==> src/rtl/pipeline_hazard_ctrl_pkg.sv <==
// -----------------------------------------------------------------------------
// pipeline_hazard_ctrl_pkg
// Shared definitions for the pipeline hazard controller:
//   REG_ADDRESS_LEN : register-address width used across the pipeline
//   hz_state_t      : hazard-controller FSM encoding (RUN / WAIT)
// -----------------------------------------------------------------------------
package pipeline_hazard_ctrl_pkg;

  localparam int REG_ADDRESS_LEN = 4;

  typedef enum logic {
    HZ_ST_RUN  = 1'b0,
    HZ_ST_WAIT = 1'b1
  } hz_state_t;

endpackage

==> src/rtl/pipeline_hazard_ctrl_hazard_detect.sv <==
// -----------------------------------------------------------------------------
// hazard_detect
// Combinational RAW hazard detector comparing ID-stage sources against the
// destinations still in flight in ID/EX and EX/MEM.
// Build option: PIPE_FORWARDING_EN
//   defined   : a forwarding unit covers ALU results, so only a load in ID/EX
//               feeding the ID instruction (load-use) is a hazard.
//   undefined : any in-flight write to a source register is a hazard.
// Ports:
//   id_src1, id_src1_valid  first source and whether it is read
//   id_src2, id_two_src     second source and whether it is read
//   exe_dest, exe_wb_en, exe_mem_read  ID/EX destination info
//   mem_dest, mem_wb_en     EX/MEM destination info
//   hazard                  a stall is required
// -----------------------------------------------------------------------------
module hazard_detect #(
  parameter int REG_ADDR_W = 4
) (
  input  logic [REG_ADDR_W-1:0] id_src1,
  input  logic [REG_ADDR_W-1:0] id_src2,
  input  logic                  id_src1_valid,
  input  logic                  id_two_src,
  input  logic [REG_ADDR_W-1:0] exe_dest,
  input  logic                  exe_wb_en,
  input  logic                  exe_mem_read,
  input  logic [REG_ADDR_W-1:0] mem_dest,
  input  logic                  mem_wb_en,
  output logic                  hazard
);

  logic match1;
  logic match2;

`ifdef PIPE_FORWARDING_EN
  // With forwarding only a load's data arrives too late to forward, so only
  // a pending load in ID/EX can stall; EX/MEM results are always forwarded.
  logic unused_mem_info;
  assign unused_mem_info = &{1'b0, mem_dest, mem_wb_en};

  assign match1 = exe_mem_read & exe_wb_en & (id_src1 == exe_dest);
  assign match2 = exe_mem_read & exe_wb_en & (id_src2 == exe_dest);
`else
  // Without forwarding every pending writeback in EX or MEM blocks a reader.
  logic unused_load_info;
  assign unused_load_info = &{1'b0, exe_mem_read};

  assign match1 = (exe_wb_en & (id_src1 == exe_dest)) |
                  (mem_wb_en & (id_src1 == mem_dest));
  assign match2 = (exe_wb_en & (id_src2 == exe_dest)) |
                  (mem_wb_en & (id_src2 == mem_dest));
`endif

  assign hazard = (id_src1_valid & match1) | (id_two_src & match2);

endmodule

==> src/rtl/pipeline_hazard_ctrl.sv <==
// -----------------------------------------------------------------------------
// pipeline_hazard_ctrl
// Pipeline sequencing for the IF/ID and ID/EX registers: stalls on RAW
// hazards, flushes on taken branches, freezes the whole pipe while the data
// SRAM is busy, flags a sticky SRAM timeout and keeps saturating statistics.
// Build option: PIPE_FORWARDING_EN (selects load-use-only hazard detection,
// handled inside hazard_detect).
// Ports:
//   clk, rst                 rising-edge clock, async active-high reset
//   id_src1/id_src2, id_src1_valid/id_two_src   ID-stage sources
//   exe_dest/exe_wb_en/exe_mem_read             ID/EX destination info
//   mem_dest/mem_wb_en       EX/MEM destination info
//   branch_taken             branch resolved taken in EX
//   mem_req, sram_ready      MEM-stage SRAM handshake
//   freeze_if                hold PC and IF/ID (hazard stall)
//   flush_id_ex              bubble into ID/EX (stall or branch)
//   flush_if_id              flush IF/ID (branch)
//   freeze_all               hold every pipeline register (SRAM busy)
//   mem_timeout              sticky SRAM timeout error
//   stall_cnt, flush_cnt     saturating statistics
// -----------------------------------------------------------------------------
module pipeline_hazard_ctrl
  import pipeline_hazard_ctrl_pkg::*;
#(
  parameter int REG_ADDR_W  = REG_ADDRESS_LEN,
  parameter int CNT_W       = 16,
  parameter int MEM_TIMEOUT = 64
) (
  input  logic                  clk,
  input  logic                  rst,
  input  logic [REG_ADDR_W-1:0] id_src1,
  input  logic [REG_ADDR_W-1:0] id_src2,
  input  logic                  id_src1_valid,
  input  logic                  id_two_src,
  input  logic [REG_ADDR_W-1:0] exe_dest,
  input  logic                  exe_wb_en,
  input  logic                  exe_mem_read,
  input  logic [REG_ADDR_W-1:0] mem_dest,
  input  logic                  mem_wb_en,
  input  logic                  branch_taken,
  input  logic                  mem_req,
  input  logic                  sram_ready,
  output logic                  freeze_if,
  output logic                  flush_id_ex,
  output logic                  flush_if_id,
  output logic                  freeze_all,
  output logic                  mem_timeout,
  output logic [CNT_W-1:0]      stall_cnt,
  output logic [CNT_W-1:0]      flush_cnt
);

  // Wide enough to hold 1..MEM_TIMEOUT.
  localparam int WAIT_W = (MEM_TIMEOUT < 1) ? 1 : $clog2(MEM_TIMEOUT + 1);
  localparam logic [WAIT_W-1:0] WAIT_LAST = WAIT_W'(MEM_TIMEOUT - 1);

  hz_state_t         state;
  logic [WAIT_W-1:0] wait_cnt;
  logic              hazard;
  logic              freeze_raw;

  hazard_detect #(
    .REG_ADDR_W (REG_ADDR_W)
  ) u_hazard_detect (
    .id_src1       (id_src1),
    .id_src2       (id_src2),
    .id_src1_valid (id_src1_valid),
    .id_two_src    (id_two_src),
    .exe_dest      (exe_dest),
    .exe_wb_en     (exe_wb_en),
    .exe_mem_read  (exe_mem_read),
    .mem_dest      (mem_dest),
    .mem_wb_en     (mem_wb_en),
    .hazard        (hazard)
  );

  // Freeze is decided in the same cycle the SRAM is busy: in RUN a request
  // that is not immediately served freezes at once, and in WAIT the freeze
  // drops in the very cycle the SRAM reports ready.
  always_comb begin
    freeze_raw = 1'b0;
    case (state)
      HZ_ST_RUN:  freeze_raw = mem_req & ~sram_ready;
      HZ_ST_WAIT: freeze_raw = ~sram_ready;
      default:    freeze_raw = 1'b0;
    endcase
  end

  // Control outputs follow priority freeze > branch > hazard. They are gated
  // by rst so every output reads 0 while reset is held, whatever the inputs.
  // A branch arriving during a freeze is held upstream and flushes on the
  // first unfrozen cycle, which falls out of the gating below.
  assign freeze_all  = freeze_raw & ~rst;
  assign flush_if_id = branch_taken & ~freeze_raw & ~rst;
  assign freeze_if   = hazard & ~branch_taken & ~freeze_raw & ~rst;
  assign flush_id_ex = flush_if_id | freeze_if;

  // SRAM wait FSM. wait_cnt counts frozen cycles of the current access,
  // including the RUN cycle that first saw the busy SRAM, so it reaches
  // MEM_TIMEOUT-1 on the MEM_TIMEOUT-th frozen cycle. Once timed out the FSM
  // keeps waiting and the counter holds.
  always_ff @(posedge clk or posedge rst) begin
    if (rst) begin
      state       <= HZ_ST_RUN;
      wait_cnt    <= '0;
      mem_timeout <= 1'b0;
    end else begin
      case (state)
        HZ_ST_RUN: begin
          if (mem_req && !sram_ready) begin
            state    <= HZ_ST_WAIT;
            wait_cnt <= WAIT_W'(1);
          end else begin
            wait_cnt <= '0;
          end
        end
        HZ_ST_WAIT: begin
          if (sram_ready) begin
            state    <= HZ_ST_RUN;
            wait_cnt <= '0;
          end else if (wait_cnt >= WAIT_LAST) begin
            mem_timeout <= 1'b1;
          end else begin
            wait_cnt <= wait_cnt + WAIT_W'(1);
          end
        end
        default: begin
          state    <= HZ_ST_RUN;
          wait_cnt <= '0;
        end
      endcase
    end
  end

  // Statistics: one count per stalled cycle and per flushing cycle, holding
  // at all-ones instead of wrapping.
  always_ff @(posedge clk or posedge rst) begin
    if (rst) begin
      stall_cnt <= '0;
      flush_cnt <= '0;
    end else begin
      if (freeze_if && (stall_cnt != '1)) begin
        stall_cnt <= stall_cnt + CNT_W'(1);
      end
      if (flush_if_id && (flush_cnt != '1)) begin
        flush_cnt <= flush_cnt + CNT_W'(1);
      end
    end
  end

endmodule

==> config.mk <==
export PLATFORM = asap7
export DESIGN_NAME = pipeline_hazard_ctrl
export DESIGN_NICKNAME = d
export VERILOG_FILES = /design/src/rtl/pipeline_hazard_ctrl_pkg.sv /design/src/rtl/pipeline_hazard_ctrl_hazard_detect.sv /design/src/rtl/pipeline_hazard_ctrl.sv
export SDC_FILE = /design/constraint.sdc
export NUM_CORES = 1
export LEC_CHECK = 0
export BUFFER_PORTS_ARGS = -buffer_cell BUFx2_ASAP7_75t_R
export CAP_MARGIN = 10
export CORE_MARGIN = 0.75
export CORE_UTILIZATION = 45
export CORNER = BC
export DETAILED_ROUTE_END_ITERATION = 6
export PLACE_DENSITY = 0.7
export SLEW_MARGIN = 20
export SYNTH_ARGS = -nofsm -noshare
export SYNTH_HDL_FRONTEND = slang
export SYNTH_SLANG_ARGS = --single-unit
==> constraint.sdc <==
# times in ps, capacitances in fF
create_clock -name clk -period 340 [get_ports clk]
set_clock_uncertainty 15 [all_clocks]
set_input_delay 0 -clock clk [delete_from_list [all_inputs] [get_ports clk]]
set_output_delay 0 -clock clk [all_outputs]
set_load 2 [all_outputs]
==> results.json, run 1 <==
{
  "pre_cts_ws_ps": 50.96,
  "cp_max_fo": 14,
  "required_ps": 352,
  "vias": 2372,
  "min_path_type": "in2async",
  "antenna_left": 0,
  "drc_errors": 0,
  "maxCapViolations": 0,
  "cts_setup_buffers": 0,
  "synth_area_leader_cell": "DFFASRHQNx1",
  "crit_arrival_ps": 306,
  "crit_path_max_incr_delay_ps": 59,
  "maxSlewHeadroom_pct": 67.54,
  "worst_setup_path_end_kind": "flip-flop",
  "drv_slew": 0,
  "clock_power_share_pct": 19.7,
  "cp_slowest_cell": "DFFASRHQNx1",
  "io_buffers": 61,
  "seq_power_share_pct": 43.9,
  "fin_crit_ps": 294.0,
  "power.density_nw_per_um2": 10950,
  "p_int_uw": 306.9,
  "swShare_pct": 35.57,
  "cts_buffers": 5,
  "grt_overflow": 0,
  "drt-m2-wl_um": 216,
  "hold_violations": 0,
  "final_util_pct": 57.94,
  "synthSimpleGateAreaFrac_pct": 24.13,
  "wl_m3_um": 291,
  "cts_resized": 0,
  "worstPathCellList": "OR5x1, OR5x2, OR4x2, NAND2x2, OR5x1, XNOR2x2",
  "synth_compound_area_share_pct": 4.723,
  "die_h_um": 10.23,
  "ys_seq_area_share_pct": 45.36,
  "clock-sinks": 41,
  "grt_start_max_net_pins": 43,
  "synth_area_leaders": "DFFASRHQNx1 (45%), XNOR2x2 (15%), INVx1 (5.1%)",
  "worst_setup_path_start_kind": "flip-flop",
  "wl_m4_um": 37,
  "ctsRootBufferMaster": "BUFx2",
  "netSwitchingPower_uw": 169.5,
  "synth.distinct_cells": 30,
  "syn_inst": 225,
  "outcome": "finished, final reports clean",
  "antenna_cells": 0,
  "power_leakage_nw": 24.52,
  "layout.nets": 368,
  "cpMostUsedCell": "OR5x1",
  "core_area_um2": 75.12,
  "synth_area_per_cell_um2": 0.1523,
  "tns_ps": 0,
  "globalplace.congestion": 0.5744,
  "final_cell_mix": "BUFx2 (78), DFFASRHQNx1 (41), TIEHIx1 (41)",
  "grt_pass1_wl_um": 979,
  "grt_pass1_vias": 2328,
  "dieArea_um2": 104.6,
  "power_frac_comb_pct": 36.5,
  "layout-drive-gt1-share_pct": 40.47,
  "ys_ff_latch": 41,
  "fmax_mhz": 3402,
  "synth_comb_area_leader": "simple AND/OR/NAND/NOR gates",
  "cts.clk_slew.worst_paths_ps": 26,
  "syn-cell-area_um2": 34.26,
  "cts_tree": "built",
  "drtIter0Drc": 76,
  "synth_xor_area_share_pct": 19.49,
  "first_pass_iters": 4,
  "ys.warnings.count": 1,
  "num_io_pins": 63,
  "setup_viol": 0,
  "final_common_cell": "BUFx2",
  "hpwl_um": 449,
  "rows": 32,
  "via_per_inst": 5.857,
  "routed_wl_um": 572,
  "rsz0062_at_grt": "false",
  "yosys.area.top_type_share_pct": 45.36,
  "clk_latency_ps": 39,
  "initial_core_util_pct": 45.61,
  "dieWidth_um": 10.23,
  "topRoutingLayerUsed": "M5",
  "finalCritPeriodShare_pct": 86.46,
  "clockBufferDepth": 2,
  "area_growth_pct": 27.02,
  "synthAdderAreaFrac_pct": 0,
  "ir_drop_v": 0.003118,
  "crit_type": "reg2reg",
  "setup_ws_ps": 46.04,
  "gr-usage-all-layers_pct": 7.300,
  "tightestPinTransition_ps": 103.9,
  "htree_levels": 2,
  "wl_per_cell_um": 1.412
}
Yosys cell counts:
library cell / instances
AOI21x1: 4
NOR2x1: 8
XNOR2x2: 33
OA211x2: 1
AND5x1: 3
OR3x2: 2
BUFx6f: 1
INVx1: 40
OR5x1: 8
NOR3x1: 1
BUFx2: 3
NAND2x2: 1
OR4x1: 1
OA21x2: 1
AND2x2: 10
DFFASRHQNx1: 41
OR3x4: 1
TIEHIx1: 1
OAI21x1: 5
OR4x2: 5
NAND2x1: 3
OR3x1: 7
AND4x1: 9
XNOR2x1: 7
NAND3x1: 2
AND3x1: 19
AO21x1: 4
XOR2x2: 1
OR5x2: 1
OR2x2: 2
kinds of logic (layout without fill, tap and decap cells):
| kind of cell | Yosys count | after routing |
|---|---|---|
| AO/OA/AOI/OAI | 15 | 15 |
| XOR/XNOR | 41 | 41 |
| buffers and inverters | 44 | 120 |
| flip-flops | 41 | 41 |
| other | 1 | 41 |
| AND/OR/NAND/NOR | 83 | 83 |
flip-flops by register name (all words and copies together) (netlist names):
name and flops:
flush_cnt 16, stall_cnt 16, wait_cnt 7, mem_timeout 1, state 1
layer usage:
layer	vias to the layer above	track usage, %
M1	923	-
M2	1301	15.39
M3	108	15.18
M4	40	2.646
M5	0	2.381
M6	0	0
M7	-	0
path summary, 6_finish.rpt:
kind | from | endpoint | slack [ps] | depth (start not counted)
min reg2reg | stall_cnt[14] | stall_cnt[14] | 27 | 1
max reg2reg | flush_cnt[1] | flush_cnt[8] | 46 | 6
min | rst | flush_cnt[9] | 2 | 5
max | flush_cnt[1] | flush_cnt[8] | 46 | 6
max in group asynchronous | rst | stall_cnt[6] | 281 | 5
min in group clk | sram_ready | wait_cnt[3] | 3 | 6
through the flow:
step	area (um^2)	instances	hold WS (ps)	total power [mW]
after global placement	42.05	387	10.73	0.3839
after CTS	43.52	405	1.581	0.4800
after detailed placement	42.05	387	10.65	0.3858
final	43.52	405	2.399	0.4764
after floorplan	36.01	265	-5.599	0.3372
after global routing	43.52	405	3.681	0.4951
power by group through the flow:
stage | clock [mW] | sequential, mW | combinational, mW
after global placement | 0 | 0.213 | 0.171
final | 0.0938 | 0.209 | 0.174
after global routing | 0.101 | 0.212 | 0.183
after CTS | 0.0960 | 0.209 | 0.175
after floorplan | 0 | 0.209 | 0.128
after detailed placement | 0 | 0.214 | 0.172
cell type report:
cell class,instances,area [um^2]
repair buffers,74,5.409
flip-flops and latches,41,15.54
fillers,422,31.59
clock buffers,6,0.5978
tie cells,41,1.793
multi-input cells,139,16.56
well taps,64,1.866
inverters,40,1.750
critical path, delay by kind of cell, from the launching register on:
family                    cells  cell delay (ps)
and+or+nand+nor               5              184
DFF                           1               59
xor gates and xnor gates      1               21
timing repair:
item                                    4_1_cts  5_1_grt
hold buffers                                 12        0
endpoints found under the setup margin        0        0
endpoints found under the hold margin        52        0
No activity file was read; power rests on OpenSTA's default activity.
==> run 2: changes to the inputs <==
Clock period 340 ps to 345 ps, I/O delays scaled along.
==> results.json, run 2 (synthesis results as in run 1) <==
{
  "outcome": "finished, violations left",
  "violations": "negative hold slack",
  "num_io_pins": 63,
  "fmax_mhz": 3405,
  "final_common_cell": "BUFx2",
  "dieArea_um2": 104.6,
  "drtIter0Drc": 58,
  "cts_buffers": 5,
  "grt_pass1_vias": 2361,
  "layout-drive-gt1-share_pct": 41.16,
  "power_leakage_nw": 24.60,
  "grt_overflow": 0,
  "cpMostUsedCell": "OR5x1",
  "drv_slew": 0,
  "wl_m3_um": 296,
  "crit_path_max_incr_delay_ps": 60,
  "min_path_type": "in2async",
  "die_h_um": 10.23,
  "rsz0062_at_grt": "false",
  "antenna_cells": 0,
  "grt_pass1_wl_um": 984,
  "path_buf_inv": 0,
  "worst_setup_path_end_kind": "flip-flop",
  "clockBufferDepth": 2,
  "drc_errors": 0,
  "setup_viol": 0,
  "clock-sinks": 41,
  "crit_arrival_ps": 307,
  "htree_levels": 2,
  "cts_tree": "built",
  "cp_top_family": "simple AND/OR/NAND/NOR gates",
  "cp_max_fo": 14,
  "maxSlewHeadroom_pct": 66.44,
  "clk_latency_ps": 41,
  "wl_per_cell_um": 1.408,
  "ir_drop_v": 0.003092,
  "largest_registers": "flush_cnt (16), stall_cnt (16), wait_cnt (7)",
  "hold_violations": 3,
  "vias": 2375,
  "io_buffers": 61,
  "drt-m2-wl_um": 210,
  "final_util_pct": 58.17,
  "cts_resized": 0,
  "dieWidth_um": 10.23,
  "fin_crit_ps": 293.7,
  "grt_start_max_net_pins": 43,
  "tightestPinTransition_ps": 107.4,
  "cp_slowest_cell": "DFFASRHQNx1",
  "first_pass_iters": 3,
  "maxCapViolations": 0,
  "core_area_um2": 75.12,
  "hpwl_um": 448.3,
  "finalCritPeriodShare_pct": 85.14,
  "tns_ps": 0,
  "timing.hold.ws_ps": -0.7546,
  "ctsRootBufferMaster": "BUFx2",
  "cts.clk_slew.worst_paths_ps": 32,
  "routed_wl_um": 576,
  "required_ps": 358,
  "final_cell_mix": "BUFx2 (80), DFFASRHQNx1 (41), TIEHIx1 (41)",
  "via_per_inst": 5.807,
  "worstPathCellList": "OR5x1, OR5x2, OR4x2, NAND2x2, OR5x1, XNOR2x2",
  "worst_setup_path_start_kind": "flip-flop",
  "topRoutingLayerUsed": "M5",
  "power.density_nw_per_um2": 10730,
  "rows": 32,
  "antenna_left": 0,
  "crit_type": "reg2reg",
  "wl_m4_um": 41,
  "area_growth_pct": 27.53,
  "gr-usage-all-layers_pct": 7.331,
  "initial_core_util_pct": 45.61,
  "globalplace.congestion": 0.5738,
  "layout.nets": 370
}
[run 2: power breakdown]
group	total [mW]	internal (mW)	switching [mW]
Sequential	0.206	0.175	0.0307
Clock	0.0913	0.0261	0.0652
Combinational	0.172	0.0885	0.0833
[run 2: per-layer routing]
| metal | global-route usage (%) | vias to the layer above |
|---|---|---|
| M1 | - | 928 |
| M2 | 15.87 | 1280 |
| M3 | 14.93 | 124 |
| M4 | 2.406 | 43 |
| M5 | 2.632 | 0 |
| M6 | 0 | 0 |
| M7 | 0 | - |
[run 2: metrics by stage]
| step | total power, mW | hold slack [ps] | cells | cell area, um^2 | setup slack, ps |
|---|---|---|---|---|---|
| 2_1_floorplan | 0.3323 | -5.599 | 265 | 36.01 | 74.68 |
| 3_3_place_gp | 0.3784 | 10.70 | 387 | 42.05 | 58.20 |
| 3_5_place_dp | 0.3801 | 11.23 | 387 | 42.05 | 57.17 |
| 4_1_cts | 0.4716 | 0.2007 | 409 | 43.70 | 51.77 |
| 5_1_grt | 0.4869 | 2.271 | 409 | 43.70 | 42.33 |
| 6_report | 0.4687 | -0.7546 | 409 | 43.70 | 51.28 |
[run 2: worst reg2reg max path, delay by kind of cell, from the launching register on]
family                    cells  stage delay, ps
DFF                           1              60
and+or+nand+nor               5             185
xor gates and xnor gates      1              21
[run 2: what timing repair did]
action,4_1_cts,5_1_grt
setup buffers,0,0
endpoints found under the hold margin,53,0
hold buffers,14,0
setup endpoints to repair,0,0
[run 2: worst paths after layout]
| kind | start | endpoint | slack (ps) | depth (start not counted) |
|---|---|---|---|---|
| hold reg to reg | stall_cnt[14] | stall_cnt[14] | 27 | 1 |
| max in group asynchronous | rst | stall_cnt[8] | 290 | 5 |
| setup reg to reg | flush_cnt[1] | flush_cnt[12] | 51 | 6 |
| setup / recovery | flush_cnt[1] | flush_cnt[12] | 51 | 6 |
| min in group clk | mem_req | state | 8 | 7 |
| hold / removal | rst | flush_cnt[7] | -0.8 | 5 |
[run 2: area by class of cell]
type / count / area [um^2]
Clock buffer: 5 / 0.3645
Clock inverter: 3 / 0.2624
Fill cell: 429 / 31.42
Inverter: 40 / 1.750
Multi-Input combinational cell: 139 / 16.56
Sequential cell: 41 / 15.54
Tap cell: 64 / 1.866
Tie cell: 41 / 1.793
Timing Repair Buffer: 76 / 5.555
==> run 3: changes to the inputs <==
Settings changed: SYNTH_HIERARCHICAL from default to 1, SYNTH_MINIMUM_KEEP_SIZE from default to 0.
==> results.json, run 3 <==
{
  "rr_worst_depth": 5,
  "regArea_um2": 15.54,
  "die_h_um": 10.23,
  "yosysMostFrequentCell": "INVx1",
  "grt_start_max_net_pins": 42,
  "layout-drive-gt1-share_pct": 36.89,
  "worst_setup_path_start_kind": "flip-flop",
  "wl_m3_um": 286,
  "regToRegSetupSlack_ps": 80,
  "via_per_inst": 5.973,
  "timing.rr.start": "flush_cnt[0]",
  "finalCritPeriodShare_pct": 76.70,
  "initial_core_util_pct": 45.61,
  "required_ps": 356,
  "cp_max_fo": 5,
  "synth_area_per_cell_um2": 0.1490,
  "final_common_cell": "BUFx2",
  "p_int_uw": 275.7,
  "layout.nets": 373,
  "tns_ps": 0,
  "netSwitchingPower_uw": 151.8,
  "ys_seq_area_share_pct": 45.36,
  "antenna_cells": 0,
  "cp-endpoint": "flush_cnt[13]",
  "drtIter0Drc": 96,
  "fillers": 434,
  "wl_per_cell_um": 1.470,
  "clock_power_share_pct": 21.4,
  "num_io_pins": 63,
  "clock-sinks": 41,
  "swShare_pct": 35.51,
  "grt_pass1_wl_mm": 1.011,
  "drv_slew": 0,
  "tightestPinTransition_ps": 88.18,
  "hpwl_um": 463.3,
  "rsz0062_at_grt": "false",
  "hold_violations": 0,
  "routed_wl_um": 604,
  "gr-usage-all-layers_pct": 7.610,
  "grt_pass1_vias": 2406,
  "startpoint": "flush_cnt[0]",
  "final_cell_mix": "BUFx2 (77), INVx1 (43), DFFASRHQNx1 (41), TIEHIx1 (41), XNOR2x2 (23)",
  "cts.clk_slew.worst_paths_ps": 26,
  "fin_crit_ps": 264.6,
  "seq_power_share_pct": 45.5,
  "timing.rr.end": "flush_cnt[13]",
  "syn-cell-area_um2": 34.26,
  "power_frac_comb_pct": 33.0,
  "crit_arrival_ps": 276,
  "clk_latency_ps": 39,
  "worst_setup_path_end_kind": "flip-flop",
  "wl_m4_um": 58,
  "synth_area_leaders": "DFFASRHQNx1 (45%), XNOR2x2 (11%), INVx1 (5.5%)",
  "cts_resized": 0,
  "ir_drop_v": 0.002411,
  "setup_viol": 0,
  "power.density_nw_per_um2": 9802,
  "globalplace.congestion": 0.5596,
  "dieArea_um2": 104.6,
  "outcome": "finished, final reports clean",
  "yosys.area.top_type_share_pct": 45.36,
  "vias": 2455,
  "cts_hold_buf": 10,
  "drt-m2-wl_um": 231,
  "multi_input_area_um2": 16.59,
  "async_flop_share_pct": 100.0,
  "core_area_um2": 75.12,
  "drc_errors": 0,
  "ys.warnings.count": 33,
  "clockBufferDepth": 2,
  "ys_ff_latch": 41,
  "maxCapViolations": 0,
  "cts_tree": "built",
  "fmax_mhz": 3779,
  "min_path_type": "in2reg",
  "cts_setup_buffers": 0,
  "htree_levels": 2,
  "io_buffers": 61,
  "largest_registers": "flush_cnt (16), stall_cnt (16), wait_cnt (7)",
  "area_growth_pct": 27.28,
  "timing.hold.ws_ps": 1.963,
  "cts_buffers": 5,
  "syn_inst": 230,
  "rows": 32,
  "dieWidth_um": 10.23,
  "first_pass_iters": 2,
  "synth.distinct_cells": 31,
  "crit_type": "reg2reg",
  "ctsRootBufferMaster": "BUFx2",
  "synth_top_cells_by_count": "INVx1 (43), DFFASRHQNx1 (41), XNOR2x2 (23)",
  "grt_overflow": 0,
  "power_leakage_nw": 23.10,
  "maxSlewHeadroom_pct": 72.44,
  "antenna_left": 0,
  "synth_area_leader_cell": "DFFASRHQNx1",
  "synth_flop_cell": "DFFASRHQNx1"
}
## run 3: cell count changes after synthesis, sizes merged, moves of 2 or more
cell	previous run	this run
BUF	4	2
XNOR2	40	32
AND3	19	7
NAND3	2	0
OR3	10	20
OR5	9	6
NAND2	4	6
INV	40	44
OR4	6	17
AND4	9	1
OA21	1	3
AOI22	0	3
NOR3	1	4
## run 3: worst min path at each step
stage | endpoint | start | slack [ps] | cells after the start
finish | flush_cnt[10] | branch_taken | 2 | 5
global route | flush_cnt[10] | branch_taken | 2 | 5
CTS | flush_cnt[10] | branch_taken | 1 | 5
detailed placement | state | sram_ready | 4 | 2
global placement | state | sram_ready | 4 | 2
floorplan | state | sram_ready | -15 | 1
## run 3: power by group through the flow
stage / registers, mW / clock network [mW] / logic [mW]
global route: 0.197 / 0.0996 / 0.148
finish: 0.195 / 0.0916 / 0.141
global placement: 0.199 / 0 / 0.138
CTS: 0.194 / 0.0935 / 0.142
detailed placement: 0.199 / 0 / 0.139
floorplan: 0.196 / 0 / 0.0981
## run 3: final cells by class
| class | instances | area share, % |
|---|---|---|
| multi-input cells | 142 | 38.05 |
| flip-flops and latches | 41 | 35.64 |
| repair buffers | 72 | 12.07 |
| inverters | 44 | 4.447 |
| well taps | 64 | 4.280 |
| tie cells | 41 | 4.112 |
| clock buffers | 7 | 1.404 |
## run 3: cell families after synthesis
logic type	share of synthesized area, %
and+or+nand+nor	24.34
xor gates and xnor gates	15.83
buffers and inverters	6.085
AOI/OAI and AO/OA	8.255
DFF	45.36
other	0.1277
## run 3: routing by layer
metal / vias up / part of all wire [%] / global-route usage (%)
M1: 946 / - / -
M2: 1356 / 38 / 16.22
M3: 121 / 47 / 15.18
M4: 32 / 9.6 / 3.288
M5: 0 / 4.6 / 2.632
M6: 0 / 0 / 0
M7: - / 0 / 0
## run 3: through the flow
step,cells,instance area [um^2],power [mW],util [%],setup slack (ps)
detailed placement,394,42.27,0.3381,56.27,89.01
floorplan,270,36.01,0.2937,-,98.24
CTS,411,43.61,0.4301,58.06,82.62
global route,411,43.61,0.4447,58.06,76.13
global placement,394,42.27,0.3372,56.27,89.65
finish,411,43.61,0.4275,58.06,80.40
## run 3: worst max-delay path: stages (launching register included)
cell and delay, ps:
DFFASRHQNx1 57, OR4x1 41, OR5x1 45, OR5x2 50, OR4x1 32, XNOR2x1 10
